--- src/rtl/match_ctrl_if.sv ---
// Physics-engine link: result strobe/flags toward the controller, update enable back.
interface match_ctrl_if;
    logic       phys_valid;
    logic       phys_game_over;
    logic [1:0] phys_winner;
    logic       phys_en;

    // Controller side: consumes physics results, issues the update enable.
    modport master (
        input  phys_valid,
        input  phys_game_over,
        input  phys_winner,
        output phys_en
    );

    // Physics-engine side.
    modport slave (
        output phys_valid,
        output phys_game_over,
        output phys_winner,
        input  phys_en
    );
endinterface

--- src/rtl/match_ctrl.sv ---
// Match controller: frame timing, serve/point delays, scoring, pause and match end.
module match_ctrl #(
    parameter int unsigned CLK_PER_FRAME = 1666667,
    parameter int unsigned SERVE_FRAMES  = 60,
    parameter int unsigned POINT_FRAMES  = 90,
    parameter int unsigned WIN_SCORE     = 15
) (
    input  logic                clk,
    input  logic                rst_n,
    input  logic                start_btn,
    input  logic                pause_btn,
    match_ctrl_if.master        phys,
    output logic                frame_tick,
    output logic [4:0]          score_p1,
    output logic [4:0]          score_p2,
    output logic [1:0]          match_winner,
    output logic [2:0]          state
);

    localparam int unsigned FRM_W   = (CLK_PER_FRAME > 1) ? $clog2(CLK_PER_FRAME) : 1;
    localparam int unsigned DLY_MAX = (SERVE_FRAMES > POINT_FRAMES) ? SERVE_FRAMES : POINT_FRAMES;
    localparam int unsigned DLY_W   = $clog2(DLY_MAX + 1);
    localparam int unsigned SCORE_W = 5;

    localparam logic [FRM_W-1:0]   FRM_LAST  = FRM_W'(CLK_PER_FRAME - 1);
    localparam logic [DLY_W-1:0]   DLY_SERVE = DLY_W'(SERVE_FRAMES);
    localparam logic [DLY_W-1:0]   DLY_POINT = DLY_W'(POINT_FRAMES);
    localparam logic [DLY_W-1:0]   DLY_ONE   = DLY_W'(1);
    localparam logic [SCORE_W-1:0] WIN_VAL   = SCORE_W'(WIN_SCORE);

    typedef enum logic [2:0] {
        ST_IDLE  = 3'd0,
        ST_SERVE = 3'd1,
        ST_PLAY  = 3'd2,
        ST_POINT = 3'd3,
        ST_OVER  = 3'd4,
        ST_PAUSE = 3'd5
    } state_t;

    state_t               r_state;
    state_t               w_state_nxt;
    logic [FRM_W-1:0]     r_frame_cnt;
    logic                 r_frame_tick;
    logic                 r_start_q;
    logic                 r_pause_q;
    logic [DLY_W-1:0]     r_dly;
    logic [DLY_W-1:0]     w_dly_nxt;
    logic [SCORE_W-1:0]   r_score_p1;
    logic [SCORE_W-1:0]   r_score_p2;
    logic [SCORE_W-1:0]   w_score_p1_nxt;
    logic [SCORE_W-1:0]   w_score_p2_nxt;
    logic [1:0]           r_winner;
    logic [1:0]           w_winner_nxt;
    logic                 r_phys_en;
    logic                 w_phys_en_nxt;

    logic                 w_start_edge;
    logic                 w_pause_edge;
    logic                 w_score_evt;
    logic                 w_p1_point;
    logic [SCORE_W-1:0]   w_p1_inc;
    logic [SCORE_W-1:0]   w_p2_inc;
    logic                 w_win_hit;
    logic                 w_dly_done;

    assign w_start_edge = start_btn & ~r_start_q;
    assign w_pause_edge = pause_btn & ~r_pause_q;
    assign w_score_evt  = phys.phys_valid & phys.phys_game_over &
                          ((phys.phys_winner == 2'd1) | (phys.phys_winner == 2'd2));
    assign w_p1_point   = (phys.phys_winner == 2'd1);
    assign w_p1_inc     = r_score_p1 + SCORE_W'(1);
    assign w_p2_inc     = r_score_p2 + SCORE_W'(1);
    assign w_win_hit    = w_p1_point ? (w_p1_inc == WIN_VAL) : (w_p2_inc == WIN_VAL);
    assign w_dly_done   = r_frame_tick & (r_dly == DLY_ONE);

    // Free-running frame counter and registered wrap pulse.
    always_ff @(posedge clk or negedge rst_n) begin
        if (!rst_n) begin
            r_frame_cnt  <= '0;
            r_frame_tick <= 1'b0;
        end else begin
            r_frame_cnt  <= (r_frame_cnt == FRM_LAST) ? '0 : r_frame_cnt + FRM_W'(1);
            r_frame_tick <= (r_frame_cnt == FRM_LAST);
        end
    end

    // Prior-level copies of the buttons for rising-edge detection.
    always_ff @(posedge clk or negedge rst_n) begin
        if (!rst_n) begin
            r_start_q <= 1'b0;
            r_pause_q <= 1'b0;
        end else begin
            r_start_q <= start_btn;
            r_pause_q <= pause_btn;
        end
    end

    // State register.
    always_ff @(posedge clk or negedge rst_n) begin
        if (!rst_n) begin
            r_state <= ST_IDLE;
        end else begin
            r_state <= w_state_nxt;
        end
    end

    // Next-state logic; a scoring strobe wins over a same-cycle pause edge.
    always_comb begin
        w_state_nxt = r_state;
        case (r_state)
            ST_IDLE:  if (w_start_edge) w_state_nxt = ST_SERVE;
            ST_SERVE: if (w_dly_done)   w_state_nxt = ST_PLAY;
            ST_PLAY: begin
                if (w_score_evt)       w_state_nxt = w_win_hit ? ST_OVER : ST_POINT;
                else if (w_pause_edge) w_state_nxt = ST_PAUSE;
            end
            ST_POINT: if (w_dly_done)   w_state_nxt = ST_SERVE;
            ST_OVER:  if (w_start_edge) w_state_nxt = ST_SERVE;
            ST_PAUSE: if (w_pause_edge) w_state_nxt = ST_PLAY;
            default:                    w_state_nxt = ST_IDLE;
        endcase
    end

    // Next values for delay counter, scores, winner and physics enable.
    always_comb begin
        w_dly_nxt      = r_dly;
        w_score_p1_nxt = r_score_p1;
        w_score_p2_nxt = r_score_p2;
        w_winner_nxt   = r_winner;
        // Enable only for a tick seen in PLAY that also stays in PLAY.
        w_phys_en_nxt  = r_frame_tick & (r_state == ST_PLAY) & (w_state_nxt == ST_PLAY);
        case (r_state)
            ST_IDLE: begin
                if (w_start_edge) w_dly_nxt = DLY_SERVE;
            end
            ST_SERVE: begin
                if (r_frame_tick && !w_dly_done) w_dly_nxt = r_dly - DLY_ONE;
            end
            ST_PLAY: begin
                if (w_score_evt) begin
                    if (w_p1_point) begin
                        if (r_score_p1 < WIN_VAL) w_score_p1_nxt = w_p1_inc;
                    end else begin
                        if (r_score_p2 < WIN_VAL) w_score_p2_nxt = w_p2_inc;
                    end
                    if (w_win_hit) w_winner_nxt = phys.phys_winner;
                    else           w_dly_nxt    = DLY_POINT;
                end
            end
            ST_POINT: begin
                if (w_dly_done)        w_dly_nxt = DLY_SERVE;
                else if (r_frame_tick) w_dly_nxt = r_dly - DLY_ONE;
            end
            ST_OVER: begin
                if (w_start_edge) begin
                    w_score_p1_nxt = '0;
                    w_score_p2_nxt = '0;
                    w_winner_nxt   = 2'd0;
                    w_dly_nxt      = DLY_SERVE;
                end
            end
            default: ;
        endcase
    end

    // Datapath and output registers.
    always_ff @(posedge clk or negedge rst_n) begin
        if (!rst_n) begin
            r_dly      <= '0;
            r_score_p1 <= '0;
            r_score_p2 <= '0;
            r_winner   <= 2'd0;
            r_phys_en  <= 1'b0;
        end else begin
            r_dly      <= w_dly_nxt;
            r_score_p1 <= w_score_p1_nxt;
            r_score_p2 <= w_score_p2_nxt;
            r_winner   <= w_winner_nxt;
            r_phys_en  <= w_phys_en_nxt;
        end
    end

    assign phys.phys_en = r_phys_en;
    assign frame_tick   = r_frame_tick;
    assign score_p1     = r_score_p1;
    assign score_p2     = r_score_p2;
    assign match_winner = r_winner;
    assign state        = r_state;

endmodule

--- src/flat_wrapper.sv ---
// flat-port wrapper written by rule: the top's interface ports become plain ports
module match_ctrl_flat 
#(
    parameter int unsigned CLK_PER_FRAME = 1666667,
    parameter int unsigned SERVE_FRAMES  = 60,
    parameter int unsigned POINT_FRAMES  = 90,
    parameter int unsigned WIN_SCORE     = 15
)
  (clk, rst_n, start_btn, pause_btn, frame_tick, score_p1, score_p2, match_winner, state, phys_phys_valid, phys_phys_game_over, phys_phys_winner, phys_phys_en);
  match_ctrl_if phys_i ();
  input  logic clk;
  input  logic rst_n;
  input  logic start_btn;
  input  logic pause_btn;
  output logic frame_tick;
  output logic [4:0] score_p1;
  output logic [4:0] score_p2;
  output logic [1:0] match_winner;
  output logic [2:0] state;
  input wire logic [$bits(phys_i.phys_valid)-1:0] phys_phys_valid;
  input wire logic [$bits(phys_i.phys_game_over)-1:0] phys_phys_game_over;
  input wire logic [$bits(phys_i.phys_winner)-1:0] phys_phys_winner;
  output wire logic [$bits(phys_i.phys_en)-1:0] phys_phys_en;
  assign phys_i.phys_valid = phys_phys_valid;
  assign phys_i.phys_game_over = phys_phys_game_over;
  assign phys_i.phys_winner = phys_phys_winner;
  assign phys_phys_en = phys_i.phys_en;
  match_ctrl #(.CLK_PER_FRAME(CLK_PER_FRAME), .SERVE_FRAMES(SERVE_FRAMES), .POINT_FRAMES(POINT_FRAMES), .WIN_SCORE(WIN_SCORE)) u_core (.clk(clk), .rst_n(rst_n), .start_btn(start_btn), .pause_btn(pause_btn), .phys(phys_i), .frame_tick(frame_tick), .score_p1(score_p1), .score_p2(score_p2), .match_winner(match_winner), .state(state));
endmodule
--- config.mk ---
export PLATFORM = ihp-sg13g2
export DESIGN_NAME = match_ctrl_flat
export DESIGN_NICKNAME = d
export VERILOG_FILES = /design/src/rtl/match_ctrl_if.sv /design/src/rtl/match_ctrl.sv /design/src/flat_wrapper.sv
export SDC_FILE = /design/constraint.sdc
export NUM_CORES = 1
export LEC_CHECK = 0
export BUFFER_PORTS_ARGS = -buffer_cell sg13g2_buf_2
export CORE_UTILIZATION = 51
export DETAILED_ROUTE_END_ITERATION = 8
export PLACE_DENSITY = 0.83
export SLEW_MARGIN = 20
export SYNTH_ARGS = -nofsm -noshare
export SYNTH_HDL_FRONTEND = slang
export SYNTH_SLANG_ARGS = --single-unit
export TNS_END_PERCENT = 10
--- constraint.sdc ---
create_clock -name clk -period 2 [get_ports clk]
set_input_delay 0.1 -clock clk [delete_from_list [all_inputs] [get_ports clk]]
set_output_delay 0.1 -clock clk [all_outputs]
set_load 0.03 [all_outputs]
Yosys cells after proc, flatten, opt, wreduce, memory -nomap -nowiden
Index checks and enable logic that the tools add are counted.
{ "totals": {"output_inout_bits": 17, "in_bits": 8, "elab_cells": 89, "reg_bits": 47} }
{ "op_classes": {"n_reduce_logical": 10, "bitwise": 10, "n_mux": 30, "add_sub_neg": 4, "eq_ne": 23, "magnitude_cmp": 2} }
{ "op_table": {"columns": ["cell", "count"], "rows": [
  ["$mux W7", 6],
  ["$mux W5", 7],
  ["$pmux W7 S4", 1],
  ["$add A21 B1 Y21 const B", 1],
  ["$eq A21 B21 Y1 const B", 1],
  ["$mux W21", 1],
  ["$mux W3", 7],
  ["$pmux W5 S2", 2],
  ["$pmux W3 S5", 1],
  ["$ne A2 B1 Y1 const B", 6],
  ["$add A5 B1 Y5 const B", 2],
  ["$eq A5 B4 Y1 const B", 2],
  ["$lt A5 B4 Y1 const B", 2],
  ["$reduce_and A5 Y1", 2],
  ["$eq A3 B2 Y1 const B", 3],
  ["$ne A2 B2 Y1 const B", 4],
  ["$and A1 B1 Y1", 7],
  ["$eq A7 B1 Y1 const B", 1],
  ["$sub A7 B1 Y7 const B", 1],
  ["$eq A3 B3 Y1 const B", 2],
  ["$mux W2", 3],
  ["$reduce_and A6 Y1", 1],
  ["$pmux W2 S2", 1],
  ["$reduce_and A4 Y1", 1],
  ["13 further kinds", 14]
]} }

Depth between registers and ports, before layout
Gate-level depths: netlist of the first run.
{ "logic_depth": {"ltp_word": 8, "depth_mapped": 6, "depth_no_buf": 5} }

Worst setup path after synthesis of the first run
OpenSTA, ideal clock, no wires.
{ "synth_path": {"path_type": "reg2reg", "from": "register u_core.r_state[2] (netlist: u_core.state[2])", "to": "register u_core.r_score_p1[3] (netlist: u_core.score_p1[3])", "required_time_ps": 1877, "arrival_time_ps": 1128, "path_stages_with_launch": 7, "path_slack_ps": 749, "setup_ps": 123, "n_path_buf": 1, "period_less_slack_ps": 1251, "cell_sequence": "dfrbpq_1 -> buf_16 -> nand2b_2 -> nor4_2 -> nand3_1 -> o21ai_1 -> nor2b_1"} }
{ "synth_between": {"elab_chain_len": 3, "word_cells_on_any_way": 9, "classes_between": "eq/ne (6); mux (1); reduce/logical (2)"} }
{ "synth_lines": {"columns": ["item", "line", "source"], "rows": [
  ["start: declaration", "match_ctrl.sv:40", "state_t r_state;"],
  ["start signal: assignment", "match_ctrl.sv:103", "r_state <= w_state_nxt;"],
  ["$eq A3 B2 Y1 or $eq A3 B3 Y1 (tied branches)", "match_ctrl.sv:132", "case (r_state)"],
  ["$ne A2 B1 Y1 (no source line) (tied with other cells)", null, null],
  ["$reduce_and A5 Y1 (no source line)", null, null],
  ["end signal: assignment", "match_ctrl.sv:176", "r_score_p1 <= w_score_p1_nxt;"],
  ["end: declaration", "match_ctrl.sv:48", "logic [SCORE_W-1:0] r_score_p1;"]
]} }
Several ways; a longest one is shown, not always the timed one.
A chain may end at the register's enable or synchronous reset.

Worst setup path after layout of the first run
{ "layout_path": {"from": "register u_core.r_frame_cnt[0]", "to": "register u_core.r_frame_cnt[19]"} }
{ "layout_between": {"elab_chain_len": 2, "word_cells_on_any_way": 3, "classes_between": "add/sub (1); eq/ne (1); mux (1)"} }
{ "layout_lines": {"columns": ["item", "line", "source"], "rows": [
  ["start: declaration", "match_ctrl.sv:42", "logic [FRM_W-1:0] r_frame_cnt;"],
  ["start signal: assignment", "match_ctrl.sv:82", "r_frame_cnt <= (r_frame_cnt == FRM_LAST) ? '0 : r_frame_cnt + FRM_W'(1);"],
  ["$add A21 B1 Y21 or $eq A21 B21 Y1 (tied branches)", "match_ctrl.sv:82", null],
  ["$mux W21 (*)", "match_ctrl.sv:82", null]
]} }
Every way passes the cells marked *; elsewhere a longest branch is shown, timed or not.

==> key figures, run 1 <==
Global route
  – Metal2 Use GR: 17.0%
  – First-pass GRT wire length: 12.2 mm
  – Total gr overflow: 0
  – Vias in the first global route: 2,077
  – Largest net degree at the start of global routing: 9
  – Initial antenna violation count: 0
  – Gr usage total: 6.24%
  – Metal4 Track Usage GR: 0.248%
  – GRT Max-Usage Layer: Metal2
  – Metal3 Resource Use GR: 8.85%

Critical path
  – Crit path top cell by count: nand4_1
  – Critical path, cell by cell: and4_1, nand4_1, nor4_2, nand4_1, mux2_1
  – Slowest library cell on the worst path: nand4_1
  – CP peak stage delay: 360 ps
  – Worst Path Required: 2120 ps
  – R2R Path Start: u_core.r_frame_cnt[0]
  – Startpoint types: register
  – R2R cell count: 5
  – Reg2reg setup slack: 530 ps
  – Crit-path leading delay family: simple AND/OR/NAND/NOR gates
  – CP Data Arrival Time: 1590 ps
  – Reg2Reg Capture Point: u_core.r_frame_cnt[19]
  – WP buf/inv: 0
  – CP Class: register to register
  – Nature of the critical path endpoint: register
  – Critical path fanouts, max: 8

Pwr
  – Power density cells: 429 mW/mm²
  – Leakage: 250 nW
  – Worst-case vdd ir drop: 0.00182 V

Place
  – Port Buffer Count: 24
  – Placed cell areas: 0.00483 mm²
  – Detailed placement HPWL: 5.59 mm
  – RD Place Congestion: 0.461

Synth
  – YS warnings: 1
  – Cell taking the most area after synthesis: dfrbpq_1
  – Synthesized area: 0.00461 mm²
  – Sequential share of the synthesized area: 49.9%
  – #FFs+latches synth: 47
  – Ys flop type: dfrbpq_1
  – Top post-synthesis cells by area: dfrbpq_1, xnor2_1, o21ai_1, nor2_1, nand3_1
  – Share of the synthesized area in the top cell type: 49.9%
  – Post-synthesis cell type count: 32
  – Syn_nets: 278
  – Synth Area per Inst: 17.1 µm²
  – Post-Synthesis Cells: 270

Die
  – Starting density of the core: 53.7%
  – Die width: 130 µm
  – Die footprint: 0.0169 mm²
  – # rows: 24
  – N_taps: 0
  – Io pins: 25
  – Placeable Area: 0.00858 mm²
  – Die height: 130 µm

Drt
  – Routed wire length: 7.38 mm
  – WL Metal3: 2.98 mm
  – Number of routed nets with antenna violations: 0
  – Metal4 routed WL: 282 µm
  – Via total after detailed routing: 2,080
  – Number of vias per cell: 6.65
  – Metal2 Wirelength: 4.11 mm
  – TritonRoute pass-1 iters: 4
  – Initial DRC Count: 108
  – # DRC: 0
  – WL per Instance: 23.6 µm

Run
  – Max-cap violations: 0

STA
  – RSZ-0062 raised after global routing: no
  – Clk_skew: 5.95 ps
  – Final setup violation count: 0
  – Slew HR: 84.1%
  – Post-Route Setup TNS: 0 ps
  – Max Slew Vio Count: 0
  – Period utilisation layout: 73.7%
  – Min cycle time layout: 1470 ps
  – Highest Clock Rate: 679 MHz
  – Hold Vio Cnt, Final: 0
  – Worst Max-Slew Pin Slew: 398 ps
  – Max-fanout violation count: 0

Layout
  – Share of layout cells above drive strength 1: 12.5%
  – Multi-input logic area: 0.00213 mm²
  – Layout area overhead: 8.42%
  – Layout Nets: 322
  – Register area: 0.00230 mm²
  – Filler cells: 444
  – Design area: 0.00500 mm²
  – N_diodes: 0

CTS
  – CTS-repair resized insts: 0
  – CTS buffer count: 9
  – Clk Latency, worst-skew pair: 230 ps
  – Clock root buffer master: buf_4
  – TritonCTS clock tree: built
  – H-tree depth: 3
  – Clock Sinks: 47
  – Bufs on Longest Clock Path: 2
  – CTS clk-pin slew, worst paths: 40 ps

Outcome
  – Outcome: complete, no violations

Hold path
  – Hold/Removal Path Class: input pin to async pin
==> power breakdown <==
group	internal [mW]	switching, mW	total (mW)
clock	0.167	0.198	0.365
sequential	1.38	0.0679	1.44
combinational	0.140	0.196	0.336
total	1.68	0.462	2.15
==> worst max-delay path by stage <==
| stage | start | to | slack (ps) | depth (start not counted) |
|---|---|---|---|---|
| finish | u_core.r_frame_cnt[0] | u_core.r_frame_cnt[19] | 530 | 5 |
| CTS | u_core.r_frame_cnt[0] | u_core.r_frame_cnt[19] | 520 | 5 |
| global route | u_core.r_frame_cnt[0] | u_core.r_frame_cnt[19] | 400 | 5 |
| global placement | u_core.r_frame_cnt[1] | u_core.r_frame_cnt[19] | 630 | 5 |
| detailed placement | u_core.r_frame_cnt[0] | u_core.r_frame_cnt[19] | 530 | 5 |
| floorplan | u_core.state[2] | u_core.score_p1[3] | 750 | 6 |
==> metrics by stage <==
| step | power, mW | utilization [%] | setup WS (ps) | hold WS (ps) | std cells |
|---|---|---|---|---|---|
| 4_1_cts | 2.16 | 58.3 | 524 | 58.0 | 313 |
| 2_1_floorplan | 1.69 | - | 749 | 132 | 270 |
| 5_1_grt | 2.23 | 58.3 | 397 | 52.5 | 313 |
| 3_5_place_dp | 1.79 | 56.3 | 532 | 204 | 301 |
| 3_3_place_gp | 1.78 | 56.3 | 628 | 199 | 301 |
| 6_report | 2.15 | 58.3 | 527 | 66.1 | 313 |
==> placed cells by master, fill, tap and decap left out, types with 4 or more instances in the layout <==
cell      instances
nand3_1          16
nand4_1           5
xor2_1            4
buf_4             9
nand2_1          18
nand2b_1         11
a21o_1            7
buf_2            24
buf_1            13
nor4_1            7
nor2_1           23
a221oi_1          6
nand3b_1          5
o21ai_1          20
and4_1            6
dfrbpq_1         47
mux2_1            6
inv_1            17
nor2b_1          11
a21oi_1           9
nor3_1           11
xnor2_1          15
==> area by class of cell <==
cell class | instances | share of cell area (%)
clock inverters | 1 | 0.109
multi-input cells | 201 | 42.6
inverters | 16 | 1.74
clock buffers | 9 | 2.61
repair buffers | 39 | 6.90
flip-flops and latches | 47 | 46.1
==> flip-flops by register name, indices dropped and copies added, names as in the netlist <==
register and cells:
u_core.r_frame_cnt 21, u_core.r_dly 7, u_core.score_p1 5, u_core.score_p2 5, u_core.state 3, u_core.match_winner 2, u_core.frame_tick 1, u_core.phys.phys_en 1
u_core.r_pause_q 1, u_core.r_start_q 1
==> cell usage after synthesis (2+ instances only) <==
| cell | count |
|---|---|
| inv_1 | 16 |
| nand2_1 | 18 |
| xor2_1 | 4 |
| nand2b_1 | 11 |
| nor2b_1 | 11 |
| or4_1 | 3 |
| a21oi_1 | 9 |
| a221oi_1 | 6 |
| dfrbpq_1 | 47 |
| nor4_1 | 7 |
| nand3_1 | 16 |
| nand4_1 | 5 |
| and3_1 | 3 |
| and4_1 | 6 |
| and2_1 | 3 |
| buf_2 | 2 |
| buf_1 | 2 |
| xnor2_1 | 15 |
| nor4_2 | 3 |
| nor2_1 | 23 |
| nand2b_2 | 2 |
| nand3b_1 | 5 |
| mux2_1 | 6 |
| or2_1 | 3 |
| nor3_1 | 11 |
| a22oi_1 | 2 |
| o21ai_1 | 20 |
| a21o_1 | 7 |
==> logic make-up after synthesis <==
family | synth area share, %
simple gates | 27.8
flops | 49.9
compound gates | 9.99
buf+inv | 3.90
xor+xnor | 5.98
mux | 2.36
==> metal layers <==
layer | vias up | share of wire, %
Metal4 | 0 | 3.8
Metal3 | 46 | 40
Metal2 | 956 | 56
Metal5 | - | 0
Metal1 | 1078 | -
==> repair_timing <==
action | CTS | global route
setup buffers | 0 | 0
hold buffers | 2 | 0
endpoints found under the hold margin | 2 | 0
Power figures use the tool's default switching activity.
==> run 2: changes to the inputs <==
--- a/config.mk
+++ b/config.mk
@@ -8,7 +8,7 @@
 export BUFFER_PORTS_ARGS = -buffer_cell sg13g2_buf_2
 export CORE_UTILIZATION = 51
 export DETAILED_ROUTE_END_ITERATION = 8
-export PLACE_DENSITY = 0.83
+export PLACE_DENSITY = 0.86
 export SLEW_MARGIN = 20
 export SYNTH_ARGS = -nofsm -noshare
 export SYNTH_HDL_FRONTEND = slang
==> constraint.sdc (replaced) <==
create_clock -name clk -period 1.35 [get_ports clk]
set_input_delay 0.0675 -clock clk [delete_from_list [all_inputs] [get_ports clk]]
set_output_delay 0.0675 -clock clk [all_outputs]
set_load 0.03 [all_outputs]
==> key figures, run 2 (synthesis gave the netlist of run 1 again) <==
Layout
  – Layout Nets: 341
  – N_diodes: 0
  – Number of flip-flops in the largest register: 21
  – Design area: 0.00515 mm²
  – Most common cell after layout, fill and taps aside: dfrbpq_1
  – Biggest register: u_core.r_frame_cnt
  – Final Non-Filler Cells: 332
  – Biggest registers after layout: u_core.r_frame_cnt (21), u_core.r_dly (7)
  – Most frequent cells in the layout: dfrbpq_1, buf_1, buf_2
  – Share of layout cells above drive strength 1: 13.0%
  – Filler cells: 456
  – Layout area overhead: 11.8%

STA
  – Min cycle time layout: 1250 ps
  – Max-fanout violation count: 0
  – Highest Clock Rate: 801 MHz
  – Slew HR: 89.4%
  – Worst Max-Slew Pin Slew: 265 ps
  – Hold slack: 38.4 ps
  – Max Slew Vio Count: 0
  – Period utilisation layout: 92.5%
  – Hold Vio Cnt, Final: 0
  – RSZ-0062 raised after global routing: yes
  – Final setup violation count: 0
  – Clk_skew: 3.47 ps

Critical path
  – R2R Path Start: u_core.r_dly[3]
  – Critical path, cell by cell: nor4_1, and3_1, a22oi_1, o21ai_1, buf_2, mux2_1
  – Nature of the critical path endpoint: register
  – CP peak stage delay: 230 ps
  – CP Class: register to register
  – Worst Path Required: 1460 ps
  – Reg2Reg Capture Point: u_core.r_dly[0]
  – Startpoint types: register
  – Number of cells on the critical path: 6
  – Critical path fanouts, max: 5
  – CP Data Arrival Time: 1360 ps
  – Slowest library cell on the worst path: nor4_1
  – Reg2reg setup slack: 100 ps
  – Crit-path leading delay family: simple AND/OR/NAND/NOR gates
  – WP buf/inv: 1
  – R2R cell count: 6
  – Crit path capture: u_core.r_dly[0]
  – CP Launch Point: u_core.r_dly[3]

CTS
  – CTS buffer count: 9
  – H-tree depth: 3
  – Bufs on Longest Clock Path: 2
  – TritonCTS clock tree: built
  – Clock Sinks: 47
  – Clk Latency, worst-skew pair: 230 ps
  – CTS clk-pin slew, worst paths: 40 ps
  – Clock root buffer master: buf_4

Die
  – Starting density of the core: 53.7%
  – Die width: 130 µm
  – Io pins: 25
  – N_taps: 0
  – # rows: 24
  – Die footprint: 0.0169 mm²
  – Placeable Area: 0.00858 mm²
  – Die height: 130 µm

Global route
  – Total gr overflow: 0
  – First-pass GRT wire length: 12.6 mm
  – GRT Max-Usage Layer: Metal2
  – Metal2 Use GR: 18.6%
  – Vias in the first global route: 2,104
  – Initial antenna violation count: 0
  – Metal4 Track Usage GR: 0%
  – Metal3 Resource Use GR: 8.66%
  – Largest net degree at the start of global routing: 9
  – Gr usage total: 6.49%

Drt
  – Metal2 Wirelength: 4.45 mm
  – Routed wire length: 7.65 mm
  – Metal4 routed WL: 225 µm
  – WL per Instance: 23.0 µm
  – Number of routed nets with antenna violations: 0
  – Initial DRC Count: 124
  – WL Metal3: 2.97 mm
  – Via total after detailed routing: 2,129
  – # DRC: 0
  – Number of vias per cell: 6.41
  – TritonRoute pass-1 iters: 4

Outcome
  – Outcome: complete, no violations

Place
  – Placed insts: 319
  – RD Place Congestion: 0.452
  – Placed cell areas: 0.00496 mm²
  – Detailed placement HPWL: 5.87 mm
  – Port Buffer Count: 24

Pwr
  – Pwr Total: 3.20 mW
  – Worst-case vdd ir drop: 0.00585 V
  – Power density cells: 620 mW/mm²
  – Leakage: 236 nW

Run
  – Max-cap violations: 0

Hold path
  – Hold/Removal Path Class: input pin to async pin
## run 2: cell types whose count changed in the layout (fill, tap and decap cells not counted), sizes merged
cell / before / now
buf: 46 / 65
## run 2: per-stage QoR
step	utilization (%)	setup TNS, ps	setup slack, ps
2_1_floorplan	-	0	99.3
3_3_place_gp	57.8	0	140
3_5_place_dp	57.8	0	92.8
4_1_cts	59.8	0	81.6
5_1_grt	60.1	-0.207	-0.207
6_report	60.1	0	101
## run 2: report_power, final
| group | switching, mW | total (mW) | internal, mW |
|---|---|---|---|
| registers | 0.0855 | 2.12 | 2.04 |
| logic | 0.314 | 0.543 | 0.229 |
| clock network | 0.282 | 0.529 | 0.247 |
## run 2: final cells by class
cell class / instances / area [µm²] / share of cell area, %
Clock buffer: 9 / 131 / 2.54
Clock inverter: 1 / 5.44 / 0.106
Inverter: 16 / 87.1 / 1.69
Multi-Input combinational cell: 201 / 2140 / 41.5
Sequential cell: 47 / 2300 / 44.7
Timing Repair Buffer: 58 / 488 / 9.47
## run 2: worst min-delay path by stage
| stage | endpoint | slack [ps] | depth (start not counted) | from |
|---|---|---|---|---|
| finish | u_core.r_frame_cnt[4] | 40 | 1 | rst_n |
| global route | u_core.r_frame_cnt[4] | 6 | 1 | rst_n |
| CTS | u_core.r_frame_cnt[4] | 30 | 1 | rst_n |
| detailed placement | u_core.r_pause_q | 170 | 1 | pause_btn |
| global placement | u_core.r_pause_q | 170 | 1 | pause_btn |
| floorplan | u_core.r_pause_q | 100 | 0 | pause_btn |
## run 2: repair_timing
action / 4_1_cts / 5_1_grt
setup endpoints to repair: 0 / 11
setup buffers: 0 / 1
endpoints found under the hold margin: 2 / 0
gates resized for setup: 0 / 2
hold buffers: 2 / 0
## run 2: routing by layer
layer	up-vias	part of all wire, %
Metal5	-	0
Metal4	0	2.9
Metal3	55	39
Metal2	962	58
Metal1	1112	-
==> run 3: changes to the inputs <==
--- a/config.mk
+++ b/config.mk
@@ -9,6 +9,7 @@
 export CORE_UTILIZATION = 51
 export DETAILED_ROUTE_END_ITERATION = 8
 export PLACE_DENSITY = 0.86
+export REMOVE_ABC_BUFFERS = 1
 export SLEW_MARGIN = 20
 export SYNTH_ARGS = -nofsm -noshare
 export SYNTH_HDL_FRONTEND = slang
==> key figures, run 3 (synthesis gave the netlist of run 1 again) <==
Layout
  – Most frequent cells in the layout: dfrbpq_1, buf_2, nor2_1
  – Number of flip-flops in the largest register: 21
  – Layout Nets: 336
  – Biggest registers after layout: u_core.r_frame_cnt (21), u_core.r_dly (7)
  – Design area: 0.00513 mm²
  – N_diodes: 0
  – Most common cell after layout, fill and taps aside: dfrbpq_1
  – Register area: 0.00230 mm²
  – Layout area overhead: 11.3%
  – Share of layout cells above drive strength 1: 14.1%
  – Multi-input logic area: 0.00215 mm²
  – Filler cells: 444
  – Biggest register: u_core.r_frame_cnt

Drt
  – TritonRoute pass-1 iters: 4
  – # DRC: 0
  – Number of vias per cell: 6.43
  – Top Metal Used: Metal4
  – WL per Instance: 22.7 µm
  – Number of routed nets with antenna violations: 0
  – Initial DRC Count: 109
  – Via total after detailed routing: 2,103
  – Routed wire length: 7.42 mm
  – Metal2 Wirelength: 4.26 mm
  – Metal4 routed WL: 228 µm
  – WL Metal3: 2.94 mm

Pwr
  – Power density cells: 621 mW/mm²
  – Worst-case vdd ir drop: 0.00605 V
  – Leakage: 241 nW

Run
  – Max-cap violations: 0

CTS
  – CTS clk-pin slew, worst paths: 40 ps
  – Clock Sinks: 47
  – TritonCTS clock tree: built
  – CTS buffer count: 9
  – H-tree depth: 3
  – Bufs on Longest Clock Path: 2
  – Clk Latency, worst-skew pair: 220 ps
  – Clock root buffer master: buf_4

STA
  – Max Slew Vio Count: 0
  – Final setup violation count: 0
  – Highest Clock Rate: 806 MHz
  – Period utilisation layout: 91.8%
  – Hold Vio Cnt, Final: 0
  – Max-fanout violation count: 0
  – RSZ-0062 raised after global routing: no
  – Worst Max-Slew Pin Slew: 292 ps
  – Slew HR: 88.4%
  – Post-Route Setup TNS: 0 ps
  – Clk_skew: 2.20 ps
  – Hold slack: 86.9 ps
  – Min cycle time layout: 1240 ps

Die
  – Die height: 130 µm
  – N_taps: 0
  – # rows: 24
  – Placeable Area: 0.00858 mm²
  – Starting density of the core: 53.7%
  – Io pins: 25
  – Die width: 130 µm
  – Die footprint: 0.0169 mm²

Critical path
  – CP Data Arrival Time: 1350 ps
  – CP Class: register to register
  – R2R Path Start: u_core.r_frame_cnt[0]
  – Critical path fanouts, max: 7
  – Crit-path leading delay family: simple AND/OR/NAND/NOR gates
  – CP peak stage delay: 240 ps
  – WP buf/inv: 1
  – Slowest library cell on the worst path: dfrbpq_1
  – Startpoint types: register
  – Critical path, cell by cell: and4_1, nand4_1, buf_1, nor4_1, xnor2_1, nor2_1
  – Reg2Reg Capture Point: u_core.r_frame_cnt[13]
  – Nature of the critical path endpoint: register
  – Reg2reg setup slack: 110 ps
  – Worst Path Required: 1460 ps
  – R2R cell count: 6

Global route
  – Total gr overflow: 0
  – Initial antenna violation count: 0
  – First-pass GRT wire length: 12.3 mm
  – Gr usage total: 6.27%
  – Largest net degree at the start of global routing: 9
  – Vias in the first global route: 2,031

Outcome
  – Outcome: complete, no violations

Place
  – Placed cell areas: 0.00493 mm²
  – Port Buffer Count: 24
  – RD Place Congestion: 0.457
  – Detailed placement HPWL: 5.73 mm

Hold path
  – Hold/Removal Path Class: input pin to async pin
run 3: changes by cell type in the layout (fill, tap and decap cells not counted), sizes merged:
| cell | previous run | this run |
|---|---|---|
| buf | 65 | 60 |
run 3: layout make-up:
class,instances,area share [%]
clock buffer,9,2.55
clock inverter,1,0.106
inverter,16,1.70
multi-input combinational,201,41.9
sequential,47,44.9
timing repair buffer,53,8.88
run 3: layer usage:
metal | vias up | global-route usage (%)
Metal1 | 1109 | -
Metal2 | 948 | 17.5
Metal3 | 46 | 8.77
Metal4 | 0 | 0
Metal5 | - | 0
run 3: timing repair:
action | 4_1_cts | 5_1_grt
hold endpoints to repair | 2 | 0
setup endpoints to repair | 0 | 7
hold buffers | 2 | 0
setup buffers | 0 | 1
resized for setup | 0 | 3
run 3: power breakdown:
group          total [mW]  switching, mW  internal [mW]
Clock               0.518          0.271          0.247
Sequential           2.14         0.0985           2.04
Combinational       0.528          0.305          0.222
run 3: worst max-delay path by stage:
| stage | startpoint | end | slack, ps | cells past startpoint |
|---|---|---|---|---|
| after floorplan | u_core.r_frame_cnt[1] | u_core.r_frame_cnt[19] | 70 | 5 |
| after global placement | u_core.score_p1[2] | u_core.r_dly[0] | 110 | 5 |
| after detailed placement | u_core.r_dly[3] | u_core.r_dly[0] | 80 | 5 |
| after CTS | u_core.r_dly[3] | u_core.r_dly[0] | 70 | 5 |
| after global routing | u_core.state[0] | u_core.r_dly[3] | 3 | 6 |
| final | u_core.r_frame_cnt[0] | u_core.r_frame_cnt[13] | 110 | 6 |
run 3: through the flow:
stage | util [%] | std cells | power (mW) | setup slack [ps]
CTS | 59.4 | 326 | 3.19 | 70.6
global route | 59.8 | 327 | 3.31 | 2.53
detailed placement | 57.5 | 314 | 2.67 | 79.9
finish | 59.8 | 327 | 3.18 | 110
global placement | 57.5 | 314 | 2.65 | 106
floorplan | - | 264 | 2.48 | 66.6
